[config.mk]
export PLATFORM = ihp-sg13g2
export DESIGN_NAME = axi4_lite_arbiter_2to1
export DESIGN_NICKNAME = d
export VERILOG_FILES = /design/src/rtl/axi4_lite_arbiter_2to1_pkg.sv /design/src/rtl/axi4_lite_arbiter_2to1_rr.sv /design/src/rtl/axi4_lite_arbiter_2to1.sv
export SDC_FILE = /design/constraint.sdc
export NUM_CORES = 1
export LEC_CHECK = 0
export BUFFER_PORTS_ARGS = -buffer_cell sg13g2_buf_2
export CAP_MARGIN = 20
export CORE_MARGIN = 20
export CORE_UTILIZATION = 30
export DETAILED_ROUTE_END_ITERATION = 10
export GPL_ROUTABILITY_DRIVEN = 0
export PLACE_DENSITY = 0.87
export SYNTH_ARGS = -nofsm -noshare
export SYNTH_HDL_FRONTEND = slang
export SYNTH_SLANG_ARGS = --single-unit
export TNS_END_PERCENT = 5
[constraint.sdc]
create_clock -name ACLK -period 1.3 [get_ports ACLK]
set_input_delay 0 -clock ACLK [delete_from_list [all_inputs] [get_ports ACLK]]
set_output_delay 0 -clock ACLK [all_outputs]
set_load 0.05 [all_outputs]
[src/rtl/axi4_lite_arbiter_2to1_pkg.sv]
// Shared definitions for the two-master AXI4-Lite arbiter: response codes and FSM encoding.
package axi4_lite_arbiter_2to1_pkg;

    localparam logic [1:0] AXI_RESP_OK     = 2'b00;
    localparam logic [1:0] AXI_RESP_SLVERR = 2'b10;

    typedef enum logic [1:0] {
        StIdle = 2'd0,
        StWr   = 2'd1,
        StRd   = 2'd2
    } arb_state_e;

endpackage

[src/rtl/axi4_lite_arbiter_2to1_rr.sv]
// Two-way round-robin pick: a lone requester always wins; on a tie, prio names the winner.
module rr_arbiter_2 (
    input  logic [1:0] req,
    input  logic       prio,
    output logic [1:0] gnt
);

    always_comb begin
        gnt = req;
        if (&req) begin
            gnt = prio ? 2'b10 : 2'b01;
        end
    end

endmodule

[src/rtl/axi4_lite_arbiter_2to1.sv]
// Shares one AXI4-Lite slave between two masters, one transaction at a time, round-robin.
module axi4_lite_arbiter_2to1
    import axi4_lite_arbiter_2to1_pkg::*;
#(
    parameter int unsigned DATA_WIDTH = 32,
    parameter int unsigned ADDR_WIDTH = 32
) (
    input  logic                      ACLK,
    input  logic                      ARESETN,
    // Upstream masters, packed two-wide
    input  logic [2*ADDR_WIDTH-1:0]   S_AWADDR,
    input  logic [1:0]                S_AWVALID,
    output logic [1:0]                S_AWREADY,
    input  logic [2*DATA_WIDTH-1:0]   S_WDATA,
    input  logic [2*DATA_WIDTH/8-1:0] S_WSTRB,
    input  logic [1:0]                S_WVALID,
    output logic [1:0]                S_WREADY,
    output logic [3:0]                S_BRESP,
    output logic [1:0]                S_BVALID,
    input  logic [1:0]                S_BREADY,
    input  logic [2*ADDR_WIDTH-1:0]   S_ARADDR,
    input  logic [1:0]                S_ARVALID,
    output logic [1:0]                S_ARREADY,
    output logic [2*DATA_WIDTH-1:0]   S_RDATA,
    output logic [3:0]                S_RRESP,
    output logic [1:0]                S_RVALID,
    input  logic [1:0]                S_RREADY,
    // Downstream slave
    output logic [ADDR_WIDTH-1:0]     M_AWADDR,
    output logic                      M_AWVALID,
    input  logic                      M_AWREADY,
    output logic [DATA_WIDTH-1:0]     M_WDATA,
    output logic [DATA_WIDTH/8-1:0]   M_WSTRB,
    output logic                      M_WVALID,
    input  logic                      M_WREADY,
    input  logic [1:0]                M_BRESP,
    input  logic                      M_BVALID,
    output logic                      M_BREADY,
    output logic [ADDR_WIDTH-1:0]     M_ARADDR,
    output logic                      M_ARVALID,
    input  logic                      M_ARREADY,
    input  logic [DATA_WIDTH-1:0]     M_RDATA,
    input  logic [1:0]                M_RRESP,
    input  logic                      M_RVALID,
    output logic                      M_RREADY,
    output logic [1:0]                GRANT,
    output logic                      BUSY
);

    localparam int unsigned STRB_WIDTH = DATA_WIDTH / 8;

    arb_state_e state_q, state_d;
    logic [1:0] grant_q, grant_d;
    logic       prio_q, prio_d;
    logic       aw_done_q, aw_done_d;
    logic       w_done_q, w_done_d;
    logic       ar_done_q, ar_done_d;
    logic [1:0] arb_gnt;

    rr_arbiter_2 u_rr (
        .req  (S_AWVALID | S_ARVALID),
        .prio (prio_q),
        .gnt  (arb_gnt)
    );

    always_ff @(posedge ACLK or negedge ARESETN) begin
        if (!ARESETN) begin
            state_q   <= StIdle;
            grant_q   <= 2'b00;
            prio_q    <= 1'b0;
            aw_done_q <= 1'b0;
            w_done_q  <= 1'b0;
            ar_done_q <= 1'b0;
        end else begin
            state_q   <= state_d;
            grant_q   <= grant_d;
            prio_q    <= prio_d;
            aw_done_q <= aw_done_d;
            w_done_q  <= w_done_d;
            ar_done_q <= ar_done_d;
        end
    end

    always_comb begin
        state_d   = state_q;
        grant_d   = grant_q;
        prio_d    = prio_q;
        aw_done_d = aw_done_q;
        w_done_d  = w_done_q;
        ar_done_d = ar_done_q;
        unique case (state_q)
            StIdle: begin
                if (|arb_gnt) begin
                    grant_d   = arb_gnt;
                    aw_done_d = 1'b0;
                    w_done_d  = 1'b0;
                    ar_done_d = 1'b0;
                    // Writes take precedence over reads within the winning master
                    if (arb_gnt[0] ? S_AWVALID[0] : S_AWVALID[1]) begin
                        state_d = StWr;
                    end else begin
                        state_d = StRd;
                    end
                end
            end
            StWr: begin
                if (M_AWVALID && M_AWREADY) aw_done_d = 1'b1;
                if (M_WVALID && M_WREADY)   w_done_d  = 1'b1;
                if (M_BVALID && M_BREADY) begin
                    state_d = StIdle;
                    grant_d = 2'b00;
                    prio_d  = ~grant_q[1];
                end
            end
            StRd: begin
                if (M_ARVALID && M_ARREADY) ar_done_d = 1'b1;
                if (M_RVALID && M_RREADY) begin
                    state_d = StIdle;
                    grant_d = 2'b00;
                    prio_d  = ~grant_q[1];
                end
            end
            default: begin
                state_d = StIdle;
                grant_d = 2'b00;
            end
        endcase
    end

    // Channel muxes: everything is zero except the owner's path in the active direction.
    always_comb begin
        S_AWREADY = 2'b00;
        S_WREADY  = 2'b00;
        S_BRESP   = 4'b0000;
        S_BVALID  = 2'b00;
        S_ARREADY = 2'b00;
        S_RDATA   = '0;
        S_RRESP   = 4'b0000;
        S_RVALID  = 2'b00;
        M_AWADDR  = '0;
        M_AWVALID = 1'b0;
        M_WDATA   = '0;
        M_WSTRB   = '0;
        M_WVALID  = 1'b0;
        M_BREADY  = 1'b0;
        M_ARADDR  = '0;
        M_ARVALID = 1'b0;
        M_RREADY  = 1'b0;
        for (int i = 0; i < 2; i++) begin
            if (grant_q[i] && state_q == StWr) begin
                M_AWADDR     = S_AWADDR[i*ADDR_WIDTH +: ADDR_WIDTH];
                M_AWVALID    = S_AWVALID[i] & ~aw_done_q;
                S_AWREADY[i] = M_AWREADY & ~aw_done_q;
                M_WDATA      = S_WDATA[i*DATA_WIDTH +: DATA_WIDTH];
                M_WSTRB      = S_WSTRB[i*STRB_WIDTH +: STRB_WIDTH];
                M_WVALID     = S_WVALID[i] & ~w_done_q;
                S_WREADY[i]  = M_WREADY & ~w_done_q;
                M_BREADY     = S_BREADY[i];
                S_BVALID[i]  = M_BVALID;
                S_BRESP[i*2 +: 2] = M_BRESP;
            end
            if (grant_q[i] && state_q == StRd) begin
                M_ARADDR     = S_ARADDR[i*ADDR_WIDTH +: ADDR_WIDTH];
                M_ARVALID    = S_ARVALID[i] & ~ar_done_q;
                S_ARREADY[i] = M_ARREADY & ~ar_done_q;
                M_RREADY     = S_RREADY[i];
                S_RVALID[i]  = M_RVALID;
                S_RDATA[i*DATA_WIDTH +: DATA_WIDTH] = M_RDATA;
                S_RRESP[i*2 +: 2] = M_RRESP;
            end
        end
    end

    assign GRANT = grant_q;
    assign BUSY  = (state_q != StIdle);

endmodule

[ihp-sg13g2_excerpts/config.mk]
# Excerpt of ihp-sg13g2/config.mk
# A value set with ?= is a default, which the design's own settings replace.
export DONT_USE_CELLS += \
sg13g2_lgcp_1 \
sg13g2_sighold \
sg13g2_slgcp_1 \
sg13g2_dfrbp_2
export CORE_MARGIN ?= 17.5
export PLACE_DENSITY ?= 0.65
export MIN_ROUTING_LAYER    ?= Metal2
export MAX_ROUTING_LAYER    ?= Metal5
[ihp-sg13g2_excerpts/tech.lef]
# Excerpt of ihp-sg13g2/lef/sg13g2_tech.lef
LAYER Metal2
  TYPE ROUTING ;
  DIRECTION VERTICAL ;
  PITCH 0.48 ;
  WIDTH 0.20 ;
END Metal2
LAYER Metal3
  TYPE ROUTING ;
  DIRECTION HORIZONTAL ;
  PITCH 0.42 ;
  WIDTH 0.20 ;
END Metal3
LAYER Metal4
  TYPE ROUTING ;
  DIRECTION VERTICAL ;
  PITCH 0.48 ;
  WIDTH 0.20 ;
END Metal4
LAYER Metal5
  TYPE ROUTING ;
  DIRECTION HORIZONTAL ;
  PITCH 0.42 ;
  WIDTH 0.20 ;
END Metal5
# Excerpt of ihp-sg13g2/lef/sg13g2_stdcell.lef
SITE CoreSite
  CLASS CORE ;
  SIZE 0.48 BY 3.78 ;
END CoreSite
[ihp-sg13g2_excerpts/setRC.tcl]
# Excerpt of ihp-sg13g2/setRC.tcl
# Resistance in kohm and capacitance in pF, per um of wire. Final timing uses extracted values instead.
set_layer_rc -layer Metal2 -resistance 2.53519E-03 -capacitance 1.69121E-04
set_layer_rc -layer Metal3 -resistance 1.54329E-03 -capacitance 1.82832E-04
set_layer_rc -layer Metal4 -resistance 6.31424E-04 -capacitance 1.66454E-04
set_layer_rc -layer Metal5 -resistance 6.84051E-04 -capacitance 8.57431E-05
set_wire_rc -signal -resistance 2.07259E-03 -capacitance 1.73072E-04
set_wire_rc -clock -resistance 2.48603E-03 -capacitance 1.44812E-04
[ihp-sg13g2_excerpts/cells.lib]
/* An excerpt, not the whole library; the values are those that the flow read. Cells: for some kinds
   of gate, the type with the most total area after synthesis of the first run. Some cells of the
   worst setup path after synthesis of the first run are included. Delay tables are given for some
   arcs of that path, cut to the rows and columns near its slews and loads. Of an arc's conditions,
   only those that set its delay on the path are kept. The other tables are samples, cut to their
   first index points. Everything else is left out. */
/* ihp-sg13g2/lib/sg13g2_stdcell_typ_1p20V_25C.lib */
library (sg13g2_stdcell_typ_1p20V_25C) {
  delay_model : table_lookup;
  capacitive_load_unit (1,pf);
  leakage_power_unit : "1pW";
  time_unit : "1ns";
  voltage_unit : "1V";
  input_threshold_pct_fall : 50;
  input_threshold_pct_rise : 50;
  nom_temperature : 25;
  nom_voltage : 1.2;
  output_threshold_pct_fall : 50;
  output_threshold_pct_rise : 50;
  slew_lower_threshold_pct_fall : 20;
  slew_lower_threshold_pct_rise : 20;
  slew_upper_threshold_pct_fall : 80;
  slew_upper_threshold_pct_rise : 80;
  operating_conditions (sg13g2_stdcell_typ_1p20V_25C) {
    process : 1;
    temperature : 25;
    voltage : 1.2;
  }
  power_lut_template (POWER_7x7ds1) {
    variable_1 : input_transition_time;
    variable_2 : total_output_net_capacitance;
  }
  lu_table_template (TIMING_DELAY_7x7ds1) {
    variable_1 : input_net_transition;
    variable_2 : total_output_net_capacitance;
  }
  cell (sg13g2_a21oi_1) {
    area : 9.072;
    pin (Y) {
      direction : "output";
      function : "!((A1*A2)+B1)";
      max_capacitance : 0.3;
      timing () {
        related_pin : "A2";
        timing_sense : negative_unate;
        timing_type : combinational;
        cell_rise (TIMING_DELAY_7x7ds1) {
          index_1 ("0.0186, 0.0966, 0.174");
          index_2 ("0.0234, 0.039, 0.0648, 0.108");
          values ( \
            "0.186451, 0.276798, 0.42621, 0.675843", \
            "0.219637, 0.310125, 0.459486, 0.709508", \
            "0.247476, 0.338835, 0.488364, 0.738427" \
          );
        }
      }
    }
    pin (A1) {
      direction : "input";
      capacitance : 0.00301392;
      rise_capacitance : 0.00298592;
      fall_capacitance : 0.00304192;
    }
    pin (A2) {
      direction : "input";
      capacitance : 0.00304949;
      rise_capacitance : 0.00309582;
      fall_capacitance : 0.00300316;
    }
    pin (B1) {
      direction : "input";
      capacitance : 0.00287829;
      rise_capacitance : 0.0029488;
      fall_capacitance : 0.00280779;
    }
  }
  cell (sg13g2_a22oi_1) {
    area : 10.8486;
    cell_leakage_power : 138.865;
    pin (Y) {
      direction : "output";
      function : "!((A1*A2)+(B1*B2))";
      max_capacitance : 0.3;
      timing () {
        related_pin : "A2";
        timing_sense : negative_unate;
        timing_type : combinational;
        when : "(A1 * B1)";
        cell_fall (TIMING_DELAY_7x7ds1) {
          index_1 ("0.3294, 0.6408");
          index_2 ("0.001, 0.0234");
          values ( \
            "0.128457, 0.267354", \
            "0.169431, 0.35269" \
          );
        }
      }
      internal_power () {
        related_pin : "B2";
        rise_power (POWER_7x7ds1) {
          index_1 ("0.0186, 0.0966");
          index_2 ("0.001, 0.0234");
          values ( \
            "0.00281697, 0.00308297", \
            "0.0025287, 0.00283682" \
          );
        }
      }
    }
    pin (A1) {
      direction : "input";
      capacitance : 0.00310361;
      rise_capacitance : 0.00308057;
      fall_capacitance : 0.00312665;
    }
    pin (A2) {
      direction : "input";
      capacitance : 0.00309569;
      rise_capacitance : 0.00314706;
      fall_capacitance : 0.00304433;
    }
    pin (B1) {
      direction : "input";
      capacitance : 0.00303787;
      rise_capacitance : 0.00317505;
      fall_capacitance : 0.0029007;
    }
    pin (B2) {
      direction : "input";
      capacitance : 0.00301539;
      rise_capacitance : 0.00307879;
      fall_capacitance : 0.002952;
    }
  }
  cell (sg13g2_and2_1) {
    area : 9.072;
    cell_leakage_power : 137.61;
    pin (X) {
      direction : "output";
      function : "(A*B)";
      max_capacitance : 0.3;
    }
    pin (A) {
      direction : "input";
      capacitance : 0.00254256;
      rise_capacitance : 0.00254437;
      fall_capacitance : 0.00254074;
    }
    pin (B) {
      direction : "input";
      capacitance : 0.00253612;
      rise_capacitance : 0.0025895;
      fall_capacitance : 0.00248274;
    }
  }
  cell (sg13g2_buf_4) {
    area : 14.5152;
    pin (X) {
      direction : "output";
      function : "A";
      max_capacitance : 1.2;
      timing () {
        related_pin : "A";
        timing_sense : positive_unate;
        timing_type : combinational;
        cell_fall (TIMING_DELAY_7x7ds1) {
          index_1 ("0.174, 0.3294, 0.6408");
          index_2 ("0.001, 0.0936");
          values ( \
            "0.124525, 0.191821", \
            "0.159644, 0.231784", \
            "0.206049, 0.287523" \
          );
        }
      }
    }
    pin (A) {
      direction : "input";
      capacitance : 0.00370215;
      rise_capacitance : 0.0038592;
      fall_capacitance : 0.00354511;
    }
  }
  cell (sg13g2_dfrbpq_1) {
    area : 48.9888;
    cell_leakage_power : 510.516;
    pin (Q) {
      direction : "output";
      function : "IQ";
      max_capacitance : 0.3;
      timing () {
        related_pin : "CLK";
        timing_sense : non_unate;
        timing_type : rising_edge;
        cell_fall (TIMING_DELAY_7x7ds1) {
          index_1 ("0.0186, 0.0966");
          index_2 ("0.0234, 0.039, 0.0648, 0.108");
          values ( \
            "0.209118, 0.243731, 0.300859, 0.396453", \
            "0.246853, 0.281603, 0.338701, 0.434144" \
          );
        }
      }
    }
    pin (CLK) {
      direction : "input";
      capacitance : 0.00276968;
      rise_capacitance : 0.00296935;
      fall_capacitance : 0.00253673;
    }
    pin (D) {
      direction : "input";
      capacitance : 0.00141962;
      rise_capacitance : 0.00140953;
      fall_capacitance : 0.00142972;
    }
    pin (RESET_B) {
      direction : "input";
      capacitance : 0.00508666;
      rise_capacitance : 0.00509659;
      fall_capacitance : 0.00507838;
    }
    ff (IQ,IQN) {
      clear : "RESET_B'";
      clocked_on : "CLK";
      next_state : "D";
    }
  }
  cell (sg13g2_inv_1) {
    area : 5.4432;
    cell_leakage_power : 63.0032;
    pin (Y) {
      direction : "output";
      function : "!(A)";
      max_capacitance : 0.3;
    }
    pin (A) {
      direction : "input";
      capacitance : 0.00286745;
      rise_capacitance : 0.0029192;
      fall_capacitance : 0.00281571;
    }
  }
  cell (sg13g2_mux2_1) {
    area : 18.144;
    pin (X) {
      direction : "output";
      function : "(!S*A0)+(S*A1)";
      max_capacitance : 0.3;
      timing () {
        related_pin : "S";
        timing_sense : negative_unate;
        timing_type : combinational;
        when : "(A0 * !A1)";
        cell_rise (TIMING_DELAY_7x7ds1) {
          index_1 ("0.0186, 0.0966, 0.174");
          index_2 ("0.001, 0.0234, 0.039");
          values ( \
            "0.115562, 0.184804, 0.228487", \
            "0.148863, 0.218209, 0.261906", \
            "0.169573, 0.238893, 0.282511" \
          );
        }
      }
    }
    pin (A0) {
      direction : "input";
      capacitance : 0.00278055;
      rise_capacitance : 0.00282301;
      fall_capacitance : 0.00273808;
    }
    pin (A1) {
      direction : "input";
      capacitance : 0.00288461;
      rise_capacitance : 0.0029269;
      fall_capacitance : 0.00284232;
    }
    pin (S) {
      direction : "input";
      capacitance : 0.00505031;
      rise_capacitance : 0.00509659;
      fall_capacitance : 0.00500403;
    }
  }
  cell (sg13g2_nand3b_1) {
    area : 12.7008;
    pin (Y) {
      direction : "output";
      function : "!(!A_N*B*C)";
      max_capacitance : 0.3;
      timing () {
        related_pin : "A_N";
        timing_sense : positive_unate;
        timing_type : combinational;
        cell_fall (TIMING_DELAY_7x7ds1) {
          index_1 ("0.0186, 0.0966");
          index_2 ("0.001, 0.0234, 0.039");
          values ( \
            "0.0761481, 0.214057, 0.307378", \
            "0.107709, 0.245637, 0.339225" \
          );
        }
      }
    }
    pin (A_N) {
      direction : "input";
      capacitance : 0.00222256;
      rise_capacitance : 0.00225252;
      fall_capacitance : 0.00219259;
    }
    pin (B) {
      direction : "input";
      capacitance : 0.00297309;
      rise_capacitance : 0.00307879;
      fall_capacitance : 0.00286738;
    }
    pin (C) {
      direction : "input";
      capacitance : 0.00298984;
      rise_capacitance : 0.00311115;
      fall_capacitance : 0.00286853;
    }
  }
}
# Cells and area after synthesis of the first run, for the excerpt's cell types
# synth_cell_usage
lib_cell	n	total_area_um2
a22oi_1	107	1160.8
and2_1	75	680.4
inv_1	108	587.9
dfrbpq_1	8	391.9
nand3b_1	5	63.5
a21oi_1	5	45.4
buf_4	2	29.0
mux2_1	1	18.1
types not in the excerpt (16)	87	865.5
all cells	398	3842.5

# Slew, load and delay along the worst setup path after synthesis of the first run
# OpenSTA, ideal clock, no wires.
# synth_path_start
path_kind	flip-flop to flip-flop
launch_clock_arrival_ns	0.0000
# synth_path_arcs
lib_cell	arc	edges	input_transition_ns	fanout	output_load_pF	arc_delay_ns
dfrbpq_1	CLK to Q	rise to fall	0.0000	3	0.0564	0.2732
buf_4	A to X	fall to fall	0.1768	10	0.0330	0.1484
nand3b_1	A_N to Y	fall to fall	0.0451	2	0.0058	0.1162
a21oi_1	A2 to Y	fall to rise	0.0977	2	0.0532	0.3924
a22oi_1	A2 to Y	rise to fall	0.4587	1	0.0050	0.1736
mux2_1	S to X	fall to rise	0.1101	1	0.0014	0.1537
# synth_capture
arrival_ns	1.2575
t_required_ns	1.1818
setup_slack_ns	-0.0758

==> results of run 1 <==
cells in the final DEF, fill, tap and decap left out:
cell,n
a21o_1,4
a21oi_1,4
a21oi_2,1
a22oi_1,107
and2_1,75
buf_1,39
buf_2,450
buf_4,14
buf_8,6
dfrbpq_1,4
dfrbpq_2,4
inv_1,108
mux2_1,1
nand2_1,10
nand2b_1,7
nand3_1,1
nand3b_1,5
nor2_1,16
nor2_2,3
nor2b_1,2
nor2b_2,1
nor3_1,1
o21ai_1,7
or2_1,3
or4_1,1
what timing repair did:
item | CTS | global route
setup buffers | 2 | 5
gates resized for setup | 9 | 17
setup endpoints to repair | 86 | 111
pin swaps | 2 | 3
final cells by class:
| type | count | share of cell area [%] |
|---|---|---|
| repair buffers | 506 | 57.2 |
| inverters | 108 | 7.20 |
| multi-input cells | 249 | 30.2 |
| clock buffers | 3 | 0.533 |
| flip-flops and latches | 8 | 4.89 |
report_power, final:
group          internal, mW  total [mW]  switching (mW)
Sequential            0.503       0.588          0.0851
Combinational          1.58        4.86            3.28
Clock                0.0843       0.139          0.0541
worst min-delay path: cells and delay by family:
family | cells | cell delay, ns
AOI/OAI and AO/OA | 1 | 0.06
buffers and inverters | 2 | 0.09
layer usage:
layer / up-vias / share of wire (%) / GRT usage (%)
Metal1: 2264 / - / -
Metal2: 2064 / 44 / 32.6
Metal3: 196 / 50 / 24.9
Metal4: 2 / 5.3 / 0.388
Metal5: - / 0.019 / 0
path summary, 6_finish.rpt:
kind	to	cells after the start
worst min-delay path	aw_done_q	3
worst max register to register	ar_done_q	5
min in group asynchronous	GRANT[1]	1
max in group asynchronous	w_done_q	1
worst min register to register	aw_done_q	2
worst max-delay path	M_WDATA[25]	7
state kept, by name, summed over array words and instances, names as in the netlist:
name and flops:
GRANT 2, ar_done_q 1, aw_done_q 1, prio_q 1, state_q 2, w_done_q 1
cells by family (layout without fill, tap and decap cells):
family          count (synthesis)  in the layout  share of synthesized area, %
flops                           8              8                          10.2
simple gates                  125            125                          29.0
compound gates                123            123                          34.4
mux                             1              1                         0.472
buf+inv                       141            617                          25.9
stage by stage:
step	worst slack [ns]	power [mW]	area, µm²	instances
after global routing	-0.0645	5.87	8160	874
final	0.0142	5.59	8160	874
after floorplan	0.0631	3.77	3850	398
after global placement	0.148	5.27	7970	864
after CTS	0.00382	5.49	8050	869
after detailed placement	0.124	5.31	7970	864
==> out/results.txt, run 1 <==
Crit-path max FO = 8
Post-synth cell types = 24
Die area = 23500 µm²
H-tree lvl count = 1
Top achievable clock speed = 778 MHz
Via density = 5.18
CP peak stage delay = 0.21 ns
# IOs = 443
CTS Hold Bufs = 0
WHS = 0.0270 ns
RSZ-0062 raised after global routing = true
Pre-antenna DRT Iters = 4
Setup_tns = 0 ns
Area Growth Syn to Fin = 112%
Final clock skew = 0.00274 ns
Total number of vias = 4526
Core Box Area = 12400 µm²
Metal2 wire length = 11.8 mm
YS warnings = 1
Cells after synthesis = 398
CP startpoint kind = flop
Metal4 WL = 1.41 mm
Outcome = finished, final reports clean
Fraction of layout cells with a size suffix above 1 = 54.8%
Tap cells = 0
Sequential area share after synthesis = 10.2%
Fin crit share = 98.9%
Crit. End Element = output port
HP Class = primary input to flop
Static Leak = 329 nW
CTS tree = built
Crit-path slowest cell = dfrbpq_2
Grt total ovfl = 0
Pwr/cell area = 684 nW/µm²
Mean post-synth cell area = 9.66 µm²
Register area = 399 µm²
Commonest cells post-synth = inv_1, a22oi_1, and2_1
Clock sinks = 8
Max cap viols = 0
Worst-path cell chain = nand3b_1 > nor2_2 > buf_4 > buf_2 > a22oi_1 > inv_1 > buf_2
Die X = 153 µm
YS chip area = 3840 µm²
Die Ht = 153 µm
Top-count cell post-synth = inv_1
Worst Hold Launch = M_AWREADY
Antenna diodes = 0
Min cycle time layout = 1.29 ns
Area of the multi-input gates = 2470 µm²
Initial antenna violation count = 0
Metal3 WL = 13.5 mm
Slew @ Worst Pin = 0.170 ns
Clk Latency, worst-skew pair = 0.16 ns
Most common cell on crit path = buf_2
Post-Synthesis Cell Area = 3850 µm²
Slew Limit Fails = 0
Largest net degree at the start of global routing = 9
Antenna Nets Post-Route = 0
Routed wire length = 26.7 mm
Post-DP HPWL = 24.5 mm
CP Buf/Inv Count = 4
Final core utilization = 66.0%
Initial Util = 31.1%
Synth top area cells = a22oi_1, and2_1, inv_1
Initial DRC count = 380
Final nets = 1129
Gr usage total = 14.2%
# setup viols final = 0
Post-route DRC violation count = 0
Register clock-pin slew on the reported worst setup and hold paths = 0.04 ns
Crit. Startpoint = state_q[1]
WS Path Type = flop to output port
Synth area leader = a22oi_1
FILL cells = 702
CTS Buf Count = 3
Max-fanout violation count = 0
Vias in the first global route = 4153
Slew headroom = 93.2%
Synth Flop Type = dfrbpq_1
Clock root cell = buf_4
First-pass GRT wire length = 35.7 mm
Crit path max-delay family = buffers and inverters
Critical path required time = 1.30 ns
Post-DR wirelength/cell = 30.5 µm
Synth Net Count = 651
Clock Path Buffers = 2
PortBufs = 442
Worst r2r src = state_q[1]
R2R setup slack = 0.24 ns
#FFs+latches synth = 8
Final hold violations = 0
Area share of the largest cell type after synthesis = 30.2%
Critical Path AT = 1.29 ns
Peak VDD IR = 0.0146 V
FP Rows = 29
Power figures use the tool's default switching activity.
==> inputs of run 2 (changes only) <==
--- a/config.mk
+++ b/config.mk
@@ -8,10 +8,11 @@
 export BUFFER_PORTS_ARGS = -buffer_cell sg13g2_buf_2
 export CAP_MARGIN = 20
 export CORE_MARGIN = 20
-export CORE_UTILIZATION = 30
+export CORE_UTILIZATION = 32
 export DETAILED_ROUTE_END_ITERATION = 10
 export GPL_ROUTABILITY_DRIVEN = 0
-export PLACE_DENSITY = 0.87
+export PLACE_DENSITY = 0.92
+export REMOVE_ABC_BUFFERS = 1
 export SYNTH_ARGS = -nofsm -noshare
 export SYNTH_HDL_FRONTEND = slang
 export SYNTH_SLANG_ARGS = --single-unit
==> constraint.sdc (replaced) <==
create_clock -name ACLK -period 1.65 [get_ports ACLK]
set_input_delay 0 -clock ACLK [delete_from_list [all_inputs] [get_ports ACLK]]
set_output_delay 0 -clock ACLK [all_outputs]
set_load 0.05 [all_outputs]
==> out/results.txt, run 2 (synthesized netlist as in run 1, its figures left out) <==
CTS tree = built (unchanged)
Critical path required time = 1.65 ns (was 1.30 ns)
Initial antenna violation count = 0 (unchanged)
Min cycle time layout = 1.57 ns
Clock sinks = 8 (unchanged)
Most frequent cells in the layout = buf_2, inv_1, a22oi_1 (unchanged)
Max cap viols = 0 (unchanged)
Total number of vias = 4462 (was 4526)
Fin crit share = 94.9%
Largest net degree at the start of global routing = 9 (unchanged)
Top achievable clock speed = 639 MHz
Outcome = finished, final reports clean (unchanged)
Final hold violations = 0 (unchanged)
CP startpoint kind = flop (unchanged)
Routed wire length = 27.8 mm (was 26.7 mm)
Die Ht = 150 µm (was 153 µm)
Net Sw Power = 2.67 mW (was 3.42 mW)
Final instance area = 7870 µm² (was 8160 µm²)
CP Buf/Inv Count = 5 (was 4)
Worst Hold Launch = M_AWREADY (unchanged)
Hold path cells = 3 (unchanged)
Final clock skew = 0.00133 ns (was 0.00274 ns)
Register area = 392 µm² (was 399 µm²)
WHS Endpoint = aw_done_q (unchanged)
Peak VDD IR = 0.0194 V (was 0.0146 V)
Max-fanout violation count = 0 (unchanged)
Static Leak = 301 nW (was 329 nW)
Gr usage total = 15.7% (was 14.2%)
Vias in the first global route = 3950 (was 4153)
Slew @ Worst Pin = 0.193 ns (was 0.170 ns)
Metal4 WL = 1.10 mm (was 1.41 mm)
H-tree lvl count = 1 (unchanged)
Post-route DRC violation count = 0 (unchanged)
Worst setup margin = 0.0844 ns (was 0.0142 ns)
Area of the multi-input gates = 2460 µm² (was 2470 µm²)
Initial Util = 33.2% (was 31.1%)
Post-Layout Cell Count = 858 (was 874)
Pwr/cell area = 539 nW/µm² (was 684 nW/µm²)
Register clock-pin slew on the reported worst setup and hold paths = 0.03 ns (was 0.04 ns)
Switching Fraction = 63.1% (was 61.3%)
Initial DRC count = 323 (was 380)
Place WS = 0.230 ns (was 0.124 ns)
Grt total ovfl = 0 (unchanged)
Final nets = 1113 (was 1129)
WS Path Type = flop to output port (unchanged)
# IOs = 443 (unchanged)
Placed cells = 855 (was 864)
Pre-antenna DRT Iters = 4 (unchanged)
CTS Buf Count = 3 (unchanged)
Antenna diodes = 0 (unchanged)
Post-DP HPWL = 25.8 mm (was 24.5 mm)
CP peak stage delay = 0.21 ns (about the same)
R2R setup slack = 0.55 ns (was 0.24 ns)
Clock Path Buffers = 2 (unchanged)
FILL cells = 614 (was 702)
Metal3 WL = 14.8 mm (was 13.5 mm)
Core Box Area = 11600 µm² (was 12400 µm²)
Placed Instance Area = 7820 µm² (was 7970 µm²)
FP Rows = 28 (was 29)
Post-CTS setup buffer count = 0 (was 2)
Clk Latency, worst-skew pair = 0.16 ns (about the same)
WHS = 0.0275 ns (was 0.0270 ns)
Slew headroom = 92.3% (was 93.2%)
Tap cells = 0 (unchanged)
Reg-to-reg endpoint = ar_done_q (unchanged)
Post-DR wirelength/cell = 32.5 µm (was 30.5 µm)
Via density = 5.20 (was 5.18)
Crit-path max FO = 8 (unchanged)
Int Power = 1.56 mW (was 2.16 mW)
Die area = 22400 µm² (was 23500 µm²)
# setup viols final = 0 (unchanged)
Clock root cell = buf_4 (unchanged)
Sequential share of power = 10.6% (was 10.5%)
Crit. End Element = output port (unchanged)
Most common cell on crit path = buf_1 (was buf_2)
Critical Path AT = 1.57 ns (was 1.29 ns)
HP Class = primary input to flop (unchanged)
Max Used Layer = Metal5 (unchanged)
Slew Limit Fails = 0 (unchanged)
Most common cell after layout, fill and taps aside = buf_2 (unchanged)
Worst-path cell chain = buf_1 > nor2b_2 > and2_2 > buf_2 > buf_1 > buf_1 > and2_1 > buf_2 (was nand3b_1 > nor2_2 > buf_4 > buf_2 > a22oi_1 > inv_1 > buf_2)
Crit-path slowest cell = nor2b_2 (was dfrbpq_2)
Reg2Reg Depth = 5 (unchanged)
Antenna Nets Post-Route = 0 (unchanged)
Metal2 wire length = 11.8 mm (about the same)
Critical path depth = 8 (was 7)
Fraction of layout cells with a size suffix above 1 = 52.9% (was 54.8%)
Area Growth Syn to Fin = 105% (was 112%)
PortBufs = 442 (unchanged)
First-pass GRT wire length = 36.1 mm (was 35.7 mm)
Worst r2r src = state_q[1] (unchanged)
Clock share of power = 2.4% (was 2.5%)
Comb power frac = 87.0% (about the same)
Die X = 150 µm (was 153 µm)
Crit path max-delay family = buffers and inverters (unchanged)
run 2: layout make-up:
type	instances	share of cell area, %
Clock buffer	3	0.554
Inverter	108	7.47
Sequential cell	8	4.98
Timing Repair Buffer	490	55.7
Multi-Input combinational cell	249	31.3
run 2: how the worst max path moves through the flow:
stage / from / to / slack, ns
detailed placement: state_q[1] / S_RRESP[3] / 0.23
finish: state_q[1] / S_RRESP[3] / 0.08
CTS: state_q[1] / S_RRESP[3] / 0.04
global route: state_q[1] / S_RRESP[3] / -0.0004
global placement: state_q[0] / M_WSTRB[3] / 0.29
floorplan: GRANT[1] / M_AWVALID / -0.97
run 2: repair_timing:
| item | in CTS | in global routing |
|---|---|---|
| hold buffers | 0 | 0 |
| resized for setup | 0 | 2 |
| endpoints found under the setup margin | 0 | 15 |
run 2: routing by layer:
metal,global-route usage [%],vias up
Metal4,0.607,10
Metal5,0.307,-
Metal1,-,2230
Metal2,34.8,2047
Metal3,27.7,175
run 2: tightest hold or removal path, stage by stage:
cell	delay [ns]
buf_2	0.06
inv_1	0.03
o21ai_1	0.06
run 2: metrics by stage:
stage	TNS (ns)	utilization [%]	power (mW)
detailed placement	0	67.5	4.12
floorplan	-56.89	-	2.82
finish	0	67.9	4.24
global route	-0.000394	67.9	4.46
CTS	0	67.9	4.23
global placement	0	67.4	4.08
run 2: power by group through the flow:
stage | combinational [mW] | clock, mW | sequential (mW)
finish | 3.69 | 0.103 | 0.448
global route | 3.89 | 0.113 | 0.455
CTS | 3.68 | 0.106 | 0.445
detailed placement | 3.67 | 0 | 0.448
global placement | 3.64 | 0 | 0.448
floorplan | 2.34 | 0 | 0.486
==> inputs of run 3 (changes only) <==
--- a/config.mk
+++ b/config.mk
@@ -7,6 +7,7 @@
 export LEC_CHECK = 0
 export BUFFER_PORTS_ARGS = -buffer_cell sg13g2_buf_2
 export CAP_MARGIN = 20
+export CORE_ASPECT_RATIO = 1.4
 export CORE_MARGIN = 20
 export CORE_UTILIZATION = 32
 export DETAILED_ROUTE_END_ITERATION = 10
==> out/results.txt, run 3 (synthesized netlist as in run 1, its figures left out) <==
Outcome = finished, final reports clean (unchanged)
Placed cells = 859 (was 855)
Final clock skew = 0.00371 ns (was 0.00133 ns)
Clk Latency, worst-skew pair = 0.16 ns (about the same)
Die area = 22500 µm² (was 22400 µm²)
Fraction of layout cells with a size suffix above 1 = 52.6% (was 52.9%)
CTS tree = built (unchanged)
Min cycle time layout = 1.50 ns (was 1.57 ns)
Grt total ovfl = 0 (unchanged)
Worst-path cell chain = buf_1 > nand3b_1 > nor2_2 > buf_1 > buf_1 > a22oi_1 > inv_1 > buf_2 (was buf_1 > nor2b_2 > and2_2 > buf_2 > buf_1 > buf_1 > and2_1 > buf_2)
Critical path required time = 1.65 ns (about the same)
Int Power = 1.56 mW (about the same)
PortBufs = 442 (unchanged)
WHS = 0.0167 ns (was 0.0275 ns)
Initial DRC count = 317 (was 323)
# setup viols final = 0 (unchanged)
Die Ht = 170 µm (was 150 µm)
# IOs = 443 (unchanged)
Crit-path slowest cell = dfrbpq_1 (was nor2b_2)
Post-route DRC violation count = 0 (unchanged)
FILL cells = 606 (was 614)
Final hold violations = 0 (unchanged)
Final instance area = 7880 µm² (was 7870 µm²)
Most frequent cells in the layout = buf_2, inv_1, a22oi_1 (unchanged)
Gr usage total = 14.8% (was 15.7%)
Total number of vias = 4290 (was 4462)
R2R setup slack = 0.34 ns (was 0.55 ns)
Sequential share of power = 10.7% (was 10.6%)
CP Buf/Inv Count = 5 (unchanged)
Routed wire length = 25.9 mm (was 27.8 mm)
Comb power frac = 86.7% (was 87.0%)
Top achievable clock speed = 668 MHz (was 639 MHz)
Post-DP HPWL = 24.0 mm (was 25.8 mm)
Place WS = 0.330 ns (was 0.230 ns)
Via density = 4.98 (was 5.20)
Max-fanout violation count = 0 (unchanged)
Clock Path Buffers = 2 (unchanged)
Switching Fraction = 62.9% (was 63.1%)
Final nets = 1117 (was 1113)
Post-CTS setup buffer count = 0 (unchanged)
CP peak stage delay = 0.22 ns (was 0.21 ns)
Clock root cell = buf_4 (unchanged)
HP Class = primary input to flop (unchanged)
FP Rows = 33 (was 28)
Crit path max-delay family = buffers and inverters (unchanged)
Slew @ Worst Pin = 0.179 ns (was 0.193 ns)
Area Growth Syn to Fin = 105% (about the same)
Fin crit share = 90.7% (was 94.9%)
First-pass GRT wire length = 34.6 mm (was 36.1 mm)
Worst setup margin = 0.153 ns (was 0.0844 ns)
Die X = 133 µm (was 150 µm)
Crit-path max FO = 8 (unchanged)
Tap cells = 0 (unchanged)
PostCTS Resize Cnt = 0 (unchanged)
Net Sw Power = 2.64 mW (was 2.67 mW)
RSZ-0062 raised after global routing = false
CP startpoint kind = flop (unchanged)
Most common cell after layout, fill and taps aside = buf_2 (unchanged)
Peak VDD IR = 0.00909 V (was 0.0194 V)
Critical Path AT = 1.50 ns (was 1.57 ns)
Placed Instance Area = 7830 µm² (was 7820 µm²)
Overall Power = 4.19 mW (was 4.24 mW)
Slew Limit Fails = 0 (unchanged)
Antenna Nets Post-Route = 0 (unchanged)
Post-DR wirelength/cell = 30.0 µm (was 32.5 µm)
Crit. End Element = output port (unchanged)
Post-Layout Cell Count = 862 (was 858)
Largest net degree at the start of global routing = 9 (unchanged)
Initial antenna violation count = 0 (unchanged)
H-tree lvl count = 1 (unchanged)
Pwr/cell area = 532 nW/µm² (was 539 nW/µm²)
Pre-antenna DRT Iters = 5 (was 4)
Register clock-pin slew on the reported worst setup and hold paths = 0.04 ns (was 0.03 ns)
Core Box Area = 11500 µm² (was 11600 µm²)
CTS Buf Count = 3 (unchanged)
Antenna diodes = 0 (unchanged)
Clock sinks = 8 (unchanged)
Most common cell on crit path = buf_1 (unchanged)
Slew headroom = 92.9% (was 92.3%)
Static Leak = 294 nW (was 301 nW)
Max cap viols = 0 (unchanged)
WS Path Type = flop to output port (unchanged)
Vias in the first global route = 4015 (was 3950)
Clock share of power = 2.6% (was 2.4%)
Initial Util = 33.5% (was 33.2%)
CTS Hold Bufs = 0 (unchanged)
[run 3: changes by cell type in the layout (fill, tap and decap cells not counted)]
cell	delta
nor2_1	+1
nor2_2	-1
buf_8	-1
and2_2	-1
buf_1	+3
and2_1	+1
buf_2	+2
[run 3: metal layers]
metal   global-route usage (%)  wire, µm
Metal5                  0.0802        41
Metal4                   0.295      1100
Metal3                    26.9     14100
Metal2                    32.6     10700
[run 3: stage by stage]
stage | util [%] | setup TNS (ns)
floorplan | - | -56.89
global placement | 68.2 | 0
detailed placement | 68.2 | 0
CTS | 68.5 | 0
global route | 68.5 | 0
finish | 68.5 | 0
[run 3: power by group through the flow]
stage                     logic, mW  clock network [mW]  registers (mW)
after detailed placement       3.63                   0           0.452
final                          3.64               0.109           0.449
after global routing           3.83               0.120           0.460
after global placement         3.60                   0           0.451
after floorplan                2.34                   0           0.486
after CTS                      3.63               0.112           0.450
[run 3: area by class of cell]
cell class,instances,area (µm²),area share (%)
repair buffers,494,4400,55.8
multi-input cells,249,2460,31.2
clock buffers,3,43.5,0.553
inverters,108,588,7.46
flip-flops and latches,8,392,4.97
[run 3: final timing paths]
path,startpoint,to,depth (start not counted)
min reg2reg,w_done_q,w_done_q,2
max,state_q[0],M_WDATA[2],8
max in group asynchronous,ARESETN,GRANT[1],1
max reg2reg,state_q[0],aw_done_q,7
min in group asynchronous,ARESETN,aw_done_q,1
min,M_WREADY,w_done_q,3
[run 3: worst min-delay path, delay by kind of cell]
family | cells | cell delay, ns
AO/OA/AOI/OAI | 1 | 0.05
buffers and inverters | 2 | 0.09
